File: src/rtl/mult_hilo_sequencer.sv
// Iterative shift-add multiplier with HI/LO register pair and EX-stage stall interlock.
// Optional MTHI/MTLO write path enabled by defining MULT_HILO_MTHILO_EN.
module mult_hilo_sequencer #(
  parameter int WIDTH = 32
) (
  input  logic             clk,
  input  logic             rst_n,
  input  logic             start_valid,
  input  logic             start_signed,
  input  logic [WIDTH-1:0] op_a,
  input  logic [WIDTH-1:0] op_b,
  input  logic             flush,
  input  logic             mfhi_req,
  input  logic             mflo_req,
`ifdef MULT_HILO_MTHILO_EN
  input  logic             mthi_req,
  input  logic             mtlo_req,
  input  logic [WIDTH-1:0] mt_data,
`endif
  output logic [WIDTH-1:0] mf_data,
  output logic [WIDTH-1:0] hi,
  output logic [WIDTH-1:0] lo,
  output logic             busy,
  output logic             stall,
  output logic             done
);

  localparam int CNT_W = (WIDTH > 1) ? $clog2(WIDTH) : 1;
  localparam logic [CNT_W-1:0] CNT_LAST = CNT_W'(WIDTH - 1);

  typedef enum logic [1:0] {
    S_IDLE,
    S_RUN,
    S_FIX
  } state_t;

  state_t               state_q, state_d;
  logic [WIDTH-1:0]     mcand_q, mcand_d;
  logic [WIDTH-1:0]     mplier_q, mplier_d;
  logic [2*WIDTH-1:0]   acc_q, acc_d;
  logic [CNT_W-1:0]     cnt_q, cnt_d;
  logic                 neg_q, neg_d;
  logic [WIDTH-1:0]     hi_q, hi_d;
  logic [WIDTH-1:0]     lo_q, lo_d;

  logic [WIDTH:0]       sum;
  logic [2*WIDTH-1:0]   prod;
  logic [WIDTH-1:0]     abs_a, abs_b;
  logic                 req_any;

  // Magnitudes for signed operands; -2^(W-1) maps onto itself, which is correct as unsigned.
  assign abs_a = (start_signed && op_a[WIDTH-1]) ? (~op_a + WIDTH'(1)) : op_a;
  assign abs_b = (start_signed && op_b[WIDTH-1]) ? (~op_b + WIDTH'(1)) : op_b;

`ifdef MULT_HILO_MTHILO_EN
  assign req_any = start_valid | mfhi_req | mflo_req | mthi_req | mtlo_req;
`else
  assign req_any = start_valid | mfhi_req | mflo_req;
`endif

  assign busy    = (state_q != S_IDLE);
  assign stall   = busy & req_any & ~flush;
  assign done    = (state_q == S_FIX);
  assign hi      = hi_q;
  assign lo      = lo_q;
  assign mf_data = mfhi_req ? hi_q : lo_q;

  always_comb begin
    state_d  = state_q;
    mcand_d  = mcand_q;
    mplier_d = mplier_q;
    acc_d    = acc_q;
    cnt_d    = cnt_q;
    neg_d    = neg_q;
    hi_d     = hi_q;
    lo_d     = lo_q;
    sum      = '0;
    prod     = '0;

    case (state_q)
      S_IDLE: begin
        if (start_valid && !flush) begin
          mcand_d  = abs_a;
          mplier_d = abs_b;
          neg_d    = start_signed & (op_a[WIDTH-1] ^ op_b[WIDTH-1]);
          acc_d    = '0;
          cnt_d    = '0;
          state_d  = S_RUN;
        end
`ifdef MULT_HILO_MTHILO_EN
        else if (!flush) begin
          if (mthi_req) hi_d = mt_data;
          if (mtlo_req) lo_d = mt_data;
        end
`endif
      end

      S_RUN: begin
        // Carry out of the upper-half add becomes the new MSB after the shift.
        sum      = {1'b0, acc_q[2*WIDTH-1:WIDTH]} + {1'b0, (mplier_q[0] ? mcand_q : '0)};
        acc_d    = {sum, acc_q[WIDTH-1:1]};
        mplier_d = mplier_q >> 1;
        cnt_d    = cnt_q + CNT_W'(1);
        if (cnt_q == CNT_LAST) state_d = S_FIX;
      end

      S_FIX: begin
        prod    = neg_q ? (~acc_q + (2*WIDTH)'(1)) : acc_q;
        hi_d    = prod[2*WIDTH-1:WIDTH];
        lo_d    = prod[WIDTH-1:0];
        state_d = S_IDLE;
      end

      default: state_d = S_IDLE;
    endcase
  end

  always_ff @(posedge clk or negedge rst_n) begin
    if (!rst_n) begin
      state_q  <= S_IDLE;
      mcand_q  <= '0;
      mplier_q <= '0;
      acc_q    <= '0;
      cnt_q    <= '0;
      neg_q    <= 1'b0;
      hi_q     <= '0;
      lo_q     <= '0;
    end else begin
      state_q  <= state_d;
      mcand_q  <= mcand_d;
      mplier_q <= mplier_d;
      acc_q    <= acc_d;
      cnt_q    <= cnt_d;
      neg_q    <= neg_d;
      hi_q     <= hi_d;
      lo_q     <= lo_d;
    end
  end

endmodule

File: config.mk
export PLATFORM = ihp-sg13g2
export DESIGN_NAME = mult_hilo_sequencer
export DESIGN_NICKNAME = d
export VERILOG_FILES = /design/src/rtl/mult_hilo_sequencer.sv
export SDC_FILE = /design/constraint.sdc
export NUM_CORES = 1
export LEC_CHECK = 0
export BUFFER_PORTS_ARGS = -buffer_cell sg13g2_buf_1
export CAP_MARGIN = 20
export CORE_ASPECT_RATIO = 1.4
export CORE_MARGIN = 20
export CORE_UTILIZATION = 60
export CTS_CLUSTER_DIAMETER = 150
export DETAILED_ROUTE_END_ITERATION = 10
export PLACE_DENSITY = 0.83
export SYNTH_ARGS = -nofsm -noshare
export SYNTH_HDL_FRONTEND = slang
export SYNTH_SLANG_ARGS = --single-unit
File: constraint.sdc
create_clock -name clk -period 4 [get_ports clk]
set_input_delay 0.8 -clock clk [delete_from_list [all_inputs] [get_ports clk]]
set_output_delay 0.8 -clock clk [all_outputs]
set_load 0.02 [all_outputs]
; ---- Word level (Yosys, flattened, before mapping)
; Index checks and enable logic that the tools add are counted.
[totals]
register_bits = 200
latchBits = 0
output_inout_bits = 99
wordCells = 52
rom_bits = 0
input_bits = 71
memories = 0
ramBits = 0
[op_classes]
add_sub_neg = 5
n_eq_ne = 5
bitwise_logic = 10
n_reduce_logical = 10
muxes = 14
shift = 0
div_mod_pow = 0
multipliers = 0
magnitude_cmp = 0
[op_table]
columns = op, n
row1 = $mux 32, 5
row2 = $mux 64, 2
row3 = $pmux 64 s2, 1
row4 = $add 32x1->32 const B, 2
row5 = $add 64x1->64 const B, 1
row6 = $not 32->32, 2
row7 = $not 64->64, 1
row8 = $pmux 32 s2, 1
row9 = $add 32x32->33, 1
row10 = $pmux 5 s2, 1
row11 = $reduce_and 2->1, 3
row12 = $add 5x1->5 const B, 1
row13 = $eq 5x5->1 const B, 1
row14 = $mux 5, 1
row15 = $mux 2, 2
row16 = $ne 2x2->1 const B, 2
row17 = $pmux 2 s2, 1
row18 = $reduce_bool 2->1, 2
row19 = $and 1x1->1, 3
row20 = $logic_and 1x1->1, 3
row21 = $eq 2x1->1 const B, 1
row22 = $eq 2x2->1 const B, 1
row23 = $logic_not 2->1, 1
row24 = $or 1x1->1, 2
row25 = other kinds (3), 3

; ---- Depth between registers and ports, before layout
; Gate-level depths: netlist of the first run.
[logic_depth]
ltp_word = 5
mapped_depth = 17
mapped_depth_nobuf = 12

; ---- Worst setup path before layout of the first run
; Ideal clock, no wire load.
[synth_path]
path_kind = input to register
start = input op_a[1]
end = register mcand_q[31]
n_path_buf = 1
slack_ns = 1.144
path_stages = 13
arrival_time_ns = 2.726
cell_sequence = nor4_1 > and4_1 > nand4_1 > nor4_1 > nand4_1 > or4_1 > buf_1 > or3_1 > or2_1 > or3_1 > o21ai_1 > nand3_1 > o21ai_1
[synth_between]
elab_chain_cells = 3
[synth_lines]
columns = element, line
row1 = "start, declared", 10  ; input logic [WIDTH-1:0] op_a,
row2 = $not 32->32, 52  ; assign abs_a = (start_signed && op_a[WIDTH-1]) ? (~op_a + WIDTH'(1)) : op_a;
row3 = $add 32x1->32, 52
row4 = $mux 32, 52
row5 = "end signal, assigned", 130  ; mcand_q <= mcand_d;
row6 = "end, declared", 38  ; logic [WIDTH-1:0] mcand_q, mcand_d;
; Every way passes these cells.
; A chain may end at the register's enable or synchronous reset.

; ---- Worst setup path in the final report of the first run
[layout_path]
start = register acc_q[0]
end = register hi_q[31] (netlist: hi[31])
[layout_between]
elab_chain_cells = 3
[layout_lines]
columns = element, line
row1 = "start, declared", 40  ; logic [2*WIDTH-1:0] acc_q, acc_d;
row2 = "start signal, assigned", 123  ; acc_q <= '0;
row3 = "start signal, assigned", 132  ; acc_q <= acc_d;
row4 = $not 64->64, 108  ; prod = neg_q ? (~acc_q + (2*WIDTH)'(1)) : acc_q;
row5 = $add 64x1->64, 108
row6 = $mux 64, 108
row7 = "end signal, assigned", 135  ; hi_q <= hi_d;
row8 = "end, declared", 43  ; logic [WIDTH-1:0] hi_q, hi_d;
; Every way passes these cells.

==> results.md, run 1 <==
* Status: finished, violations left
* Failing checks: max-fanout violations
* Core area at 38,500 sq um
* Initial Util at 0.612
* Fraction of layout cells with a size suffix above 1 at 0.0321
* First DRT Iteration DRCs at 794
* Vias per cell at 6.52
* Crit path time final at 3020 ps
* N_taps at 0
* WP data arrival at 3270 ps
* Drt first pass iters at 5
* Via Count at 12,173
* Unrepaired setup endpoints after global routing: false
* Critical path class: flop to flop
* IO Count at 170
* Row count at 61
* R2R setup slack at 980 ps
* Worst hold path class: flop to flop
* Final Hold Violating Endpoints at 0
* Synthesized area at about 24,000 sq um
* Area of the multi-input gates at 12,000 sq um
* WHS at 288 ps
* Data required, critical path at 4260 ps
* Reg2reg end: hi[31]$_DFFE_PN0P_
* DR DRC count at 0
* Nets at 1,932
* Final wirelength at 48,500 microns
* Leakage at about 930 nW
* Power density over the cells at 339 nW/um^2
* Pin count of the biggest net entering global routing at 17
* Initial antenna violation count at 0
* Port Buffers at 169
* GRT Resource Usage Total at 0.111
* Vias in the first global route at around 11,000
* Metal2 WL at 25,300 microns
* FMAX at 332 MHz
* End point of the critical path: hi[31]$_DFFE_PN0P_
* Clock Path Buffers at 3
* First-pass GRT wire length at 75,400 microns
* Clock Sinks at 200
* Metal3 WL at 19,400 microns
* Final Cycle Share at 0.754
* Vert. Die Dim at between 200 and 300 microns
* #FFs+latches synth at 200
* Top FF cell, synth: dfrbpq_1
* Critical path endpoint category: flop
* Clk root buf: buf_8
* Worst skew pair latency at 380 ps
* Die span in x at 208 microns
* Crit path max fanout at 7
* CTS Hold Bufs at 0
* R2R depth at 12
* Metal4 WL post-DR at 3680 microns
* Cells after Synth at 1,631
* Die area at 57,000 sq um
* Syn_area_per_cell at 14.5 sq um
* Post-synthesis net count at 1,702
* Layout overhead on the synthesized area at 11.7%
* WL/cell at between 20 and 30 microns
* Setup Viol. Count Final at 0
* Maximum vdd drop at ~32 mV
* Ys Warns at 1
* Final ANT Viol Nets at 0
* CTS tree: done
* R2r startpoint: acc_q[0]$_DFFE_PN0P_
* Worst setup startpoint: acc_q[0]$_DFFE_PN0P_
* CTS Buf Count at 49
* CP Launch Type: flop
* Slew @ Worst Pin at 470 ps
* Fillers at around 1,800
* Clock transition at path regs at 30 ps
* ANT cells at 0
* Netlist cell types at 32
* Max-fanout violation count at 1
* Final cell area excluding filler cells at 26,300 sq um
* Post-CTS sizing at 0
* Register area at a little under 10,000 sq um
* Relative slew slack at 0.813
* GPL Wtd Cong at 0.523
* Fin Setup TNS at 0 ps
* Clock skew at 15.7 ps
* Postcts setup bufs at 0
* Placed cell area at 24,800 sq um
* H-tree depth at 5
* Register area share after synthesis at 0.416
* DP HPWL at 38,400 microns
* MaxCap Viol Count at 0
* Global route overflow at 0
* Slew Viols, Final at 0
## per-stage QoR
stage	setup slack, ps	cells	util	power, W
floorplan	1140	1631	-	0.00633
global placement	764	1810	0.644	0.00698
detailed placement	714	1810	0.644	0.00711
CTS	1040	1867	0.684	0.00893
global route	710	1867	0.684	0.00942
finish	985	1867	0.684	0.00894
## registers in the layout, summed over array words and instances, names as in the netlist
name and cells:
acc_q 64, hi 32, lo 32, mcand_q 32
mplier_q 32, cnt_q 5, state_q 2, neg_q 1
## metal layers
metal,share of wire,track usage,up-vias
Metal1,-,-,6134
Metal5,0.00091,0,-
Metal4,0.076,0.00610,8
Metal3,0.40,0.153,540
Metal2,0.52,0.300,5491
## cell type report
| class | count | share of cell area |
|---|---|---|
| clock buffer | 49 | 0.0571 |
| clock inverter | 8 | 0.00165 |
| inverter | 108 | 0.0223 |
| multi-input combinational | 1168 | 0.455 |
| sequential | 200 | 0.372 |
| timing repair buffer | 334 | 0.0923 |
## cells in the final DEF (no fill, tap or decap), types with 33 or more instances in the layout
cell type and instances:
inv_1 116, a21oi_1 62, buf_8 33, xor2_1 83, dfrbpq_1 200, nand2_1 230
xnor2_1 97, o21ai_1 223, buf_1 333, nor2_1 74, a22oi_1 96, mux2_1 36
nand3_1 42
## cells in the mapped netlist (all sizes together) (8+ instances only)
cell      n  area share
nand3    42       0.016
a21oi    62       0.024
or2      24      0.0095
a22oi    96       0.044
dfrbpq  200        0.42
nor3     29       0.011
nor2b    13      0.0050
a21o     25       0.013
or3      10      0.0055
nand2   230       0.071
buf     155       0.051
and2     28       0.011
nand4    13      0.0060
a221oi   12      0.0074
xnor2    97       0.060
nor4     27       0.015
inv     108       0.025
nor2     74       0.023
o21ai   223       0.086
mux2     36       0.028
or4       8      0.0049
nand2b   19      0.0073
xor2     83       0.051
## power breakdown
part	internal [W]	switching, W	total, W
combinational	0.00114	0.00174	0.00289
clock	0.00119	0.000594	0.00179
sequential	0.00372	0.000549	0.00427
total	0.00605	0.00289	0.00894
## critical path: stages (launching register included)
cell,delay (ps)
dfrbpq_1,230
or4_1,280
nor4_2,170
nand4_1,250
nor4_2,290
nand4_1,260
nor4_2,400
nand3_1,350
nand3b_1,210
or2_1,150
o21ai_1,110
xor2_1,130
o21ai_1,60
## kinds of logic after synthesis
logic type             synth area share
AO/OA/AOI/OAI                     0.175
multiplexers                     0.0277
flip-flops                        0.416
AND/OR/NAND/NOR                   0.195
buffers and inverters            0.0764
XOR/XNOR                          0.111
## worst min path at each step
| stage | start | endpoint | slack, ps | cells after the start |
|---|---|---|---|---|
| final | mcand_q[21]$_DFFE_PN0P_ | mcand_q[21]$_DFFE_PN0P_ | 290 | 2 |
| after global routing | mcand_q[23]$_DFFE_PN0P_ | mcand_q[23]$_DFFE_PN0P_ | 310 | 2 |
| after CTS | mcand_q[21]$_DFFE_PN0P_ | mcand_q[21]$_DFFE_PN0P_ | 290 | 2 |
| after detailed placement | mcand_q[21]$_DFFE_PN0P_ | mcand_q[21]$_DFFE_PN0P_ | 280 | 2 |
| after global placement | mcand_q[22]$_DFFE_PN0P_ | mcand_q[22]$_DFFE_PN0P_ | 270 | 2 |
| after floorplan | cnt_q[4]$_DFFE_PN0P_ | cnt_q[4]$_DFFE_PN0P_ | 260 | 2 |
(Power assumes the default switching activity.)
==> run 2, diff against run 1 <==
Settings changed: ABC_AREA from default to 1, CORE_UTILIZATION 60 to 53, PLACE_DENSITY 0.83 to 0.78.
Clock period 4 ns to 2.7 ns, I/O delays scaled along.
==> results.md, run 2 <==
* Status: finished, violations left
* Failing checks: max-fanout violations, negative setup slack
* First DRT Iteration DRCs at 759 (-4.4%)
* Psw at 0.00490 W (+70%)
* Drt first pass iters at 5 (unchanged)
* Final cell area excluding filler cells at 28,200 sq um (+6.9%)
* Register area at 9810 sq um (about the same)
* Vert. Die Dim at 281 microns (+2.3%)
* Most frequent cells in the layout: buf_1 (587), o21ai_1 (223), nor2_1 (197)
* Most flops, register: acc_q
* Die span in x at 212 microns (+2.2%)
* CTS Hold Bufs at 0 (unchanged)
* Vias in the first global route at 12,158 (+8.7%)
* R2R depth at 28 (+16)
* Relative slew slack at 0.835 (+0.0221)
* Final ANT Viol Nets at 0 (unchanged)
* Pint at 0.00971 W (+60%)
* Core area at 40,900 sq um (+6.2%)
* Die area at 59,500 sq um (+4.5%)
* CP Launch Type: flop
* CTS tree: done
* H-tree depth at 5 (unchanged)
* WHS at 289 ps (+0.734 ps)
* Worst skew pair latency at 380 ps (about the same)
* Cells after Synth at 1,586 (-2.8%)
* Commonest non-fill, non-tap cell in the layout: buf_1
* GPL Wtd Cong at 0.553 (+5.9%)
* DR DRC count at 0 (unchanged)
* Crit path time final at 3370 ps (+358 ps)
* #FFs+latches synth at 200 (unchanged)
* First-pass GRT wire length at 78,200 microns (+3.7%)
* Post-synthesis net count at 1,657 (-2.6%)
* End point of the critical path: hi[28]$_DFFE_PN0P_
* Via Count at 12,694 (+4.3%)
* Initial antenna violation count at 0 (unchanged)
* CTS Buf Count at 49 (unchanged)
* Power density over the cells at 519 nW/um^2 (+53%)
* Top cell by count, worst path: nor3_2
* Pin count of the biggest net entering global routing at 17 (unchanged)
* CP max-delay cell: dfrbpq_2
* FMAX at 296 MHz (-11%)
* Maximum vdd drop at 8.48 mV (-73%)
* Metal2 WL at 26,200 microns (+3.5%)
* Critical path endpoint category: flop
* Yosys top cell area share at 0.446 (+0.0305)
* Netlist cell types at 30 (-6.3%)
* Synth top area cells: dfrbpq_1 (45%), o21ai_1 (9.2%), nor2_1 (7.5%), a21oi_1 (7.3%), nand2_1 (6.2%)
* Global route overflow at 0 (unchanged)
* Worst setup startpoint: acc_q[1]$_DFFE_PN0P_
* WP data arrival at 3630 ps (+360 ps)
* Final worst slack at -673 ps (-1660 ps)
* Initial Util at 0.537 (-0.0754)
* Metal4 WL post-DR at 3270 microns (-11%)
* Ys Warns at 1 (unchanged)
* GRT Resource Usage Total at 0.109 (-0.00184)
* MaxCap Viol Count at 0 (unchanged)
* IO Count at 170 (unchanged)
* Final Cycle Share at 1.25 (+0.496)
* Clock power share at 0.184 (-0.016)
* Syn_area_per_cell at 13.8 sq um (-4.2%)
* N_taps at 0 (unchanged)
* Reg2reg end: hi[28]$_DFFE_PN0P_
* Max Used Layer: Metal5
* Clock Sinks at 200 (unchanged)
* Max incr delay on CP at 180 ps (-220 ps)
* Slew Viols, Final at 0 (unchanged)
* Nets at 2,254 (+17%)
* WL/cell at 22.9 microns (-12%)
* Max-fanout violation count at 1 (unchanged)
* Setup Viol. Count Final at 55 (+55)
* Leakage at 984 nW (+6.2%)
* Area leader, netlist: dfrbpq_1
* Clk root buf: buf_8
* Slew @ Worst Pin at 414 ps (-55.5 ps)
* Crit path max fanout at 3 (-4)
* Layout overhead on the synthesized area at 28.2%
* Overall power at 0.0146 W (+63%)
* ANT cells at 0 (unchanged)
* Synth cell count leaders: nor2_1 (227), o21ai_1 (223), dfrbpq_1 (200), nand2_1 (188), inv_1 (183)
* Fillers at 1,948 (+8.1%)
* Port Buffers at 169 (unchanged)
* Final Hold Violating Endpoints at 0 (unchanged)
* Synthesized area at 22,000 sq um (-6.8%)
* Clock Path Buffers at 3 (unchanged)
* R2R setup slack at -670 ps (-1660 ps)
* Area of the multi-input gates at 10,900 sq um (-9.4%)
* Seq pwr share at 0.424 (-0.053)
* Placed cell area at 24,800 sq um (-0.17%)
* Row count at 63 (+3.3%)
* Worst hold path class: flop to flop
* Critical path class: flop to flop
* Unrepaired setup endpoints after global routing: true
* Final wirelength at 50,100 microns (+3.4%)
* Clock transition at path regs at 30 ps (about the same)
* DP HPWL at 35,300 microns (-8.0%)
* Register area share after synthesis at 0.446 (+0.0305)
* Count leader, synth: nor2_1
* Top FF cell, synth: dfrbpq_1
* Vias per cell at 5.80 (-11%)
* Net Sw Frac at 0.335 (+0.0122)
* R2r startpoint: acc_q[1]$_DFFE_PN0P_
* Clock skew at 5.82 ps (-9.92 ps)
* Data required, critical path at 2960 ps (-1300 ps)
* Metal3 WL at 20,600 microns (+6.2%)
* Fraction of layout cells with a size suffix above 1 at 0.107 (+0.0747)
* Finished Core Util at 0.688 (+0.00426)
* Largest register FFs at 64 (unchanged)
* Combinational power share at 0.391 (+0.068)
-- run 2: layout make-up --
type                            instances  area share
Clock buffer                           50      0.0537
Timing Repair Buffer                  620       0.171
Inverter                              191      0.0407
Sequential cell                       200       0.348
Multi-Input combinational cell       1121       0.385
Clock inverter                          8     0.00155
-- run 2: worst min path at each step --
stage	slack, ps	endpoint	cells past startpoint	startpoint
finish	290	cnt_q[3]$_DFFE_PN0P_	1	cnt_q[3]$_DFFE_PN0P_
global route	300	cnt_q[3]$_DFFE_PN0P_	1	cnt_q[3]$_DFFE_PN0P_
CTS	270	acc_q[13]$_DFFE_PN0P_	2	acc_q[14]$_DFFE_PN0P_
detailed placement	280	acc_q[13]$_DFFE_PN0P_	2	acc_q[14]$_DFFE_PN0P_
global placement	270	acc_q[19]$_DFFE_PN0P_	2	acc_q[20]$_DFFE_PN0P_
floorplan	260	cnt_q[3]$_DFFE_PN0P_	1	cnt_q[3]$_DFFE_PN0P_
-- run 2: per-layer routing --
layer | vias to the layer above | track usage
Metal1 | 6527 | -
Metal3 | 472 | 0.160
Metal4 | 4 | 0.00512
Metal5 | - | 0
Metal2 | 5691 | 0.285
-- run 2: worst max-delay path: cells and delay by family (launching register included) --
| kind | cells | cell delay [ps] |
|---|---|---|
| buffers and inverters | 7 | 730 |
| AND/OR/NAND/NOR | 21 | 2340 |
| flip-flops | 1 | 180 |
-- run 2: stage by stage --
step	setup slack [ps]	cells	TNS, ps
after floorplan	-366	1586	-4070
after global placement	-593	1961	-12290
after detailed placement	-654	1961	-16520
after CTS	-424	2225	-9470
after global routing	-932	2190	-33540
final	-673	2190	-20060
-- run 2: cells by family after synthesis --
kind of cell / count (synthesis) / synth area share
compound gates: 400 / 0.165
buf+inv: 265 / 0.0784
xor+xnor: 108 / 0.0714
mux: 28 / 0.0231
flops: 200 / 0.446
simple gates: 585 / 0.215
-- run 2: timing repair --
action	4_1_cts	5_1_grt
setup buffers	210	88
endpoints found under the hold margin	0	0
pin swaps	27	60
setup endpoints to repair	41	75
gates resized for setup	43	96
-- run 2: power by group through the flow --
stage | sequential (W) | clock [W] | combinational [W]
6_report | 0.00620 | 0.00269 | 0.00572
5_1_grt | 0.00630 | 0.00284 | 0.00640
4_1_cts | 0.00620 | 0.00271 | 0.00551
3_5_place_dp | 0.00622 | 0 | 0.00509
3_3_place_gp | 0.00619 | 0 | 0.00494
2_1_floorplan | 0.00621 | 0 | 0.00353
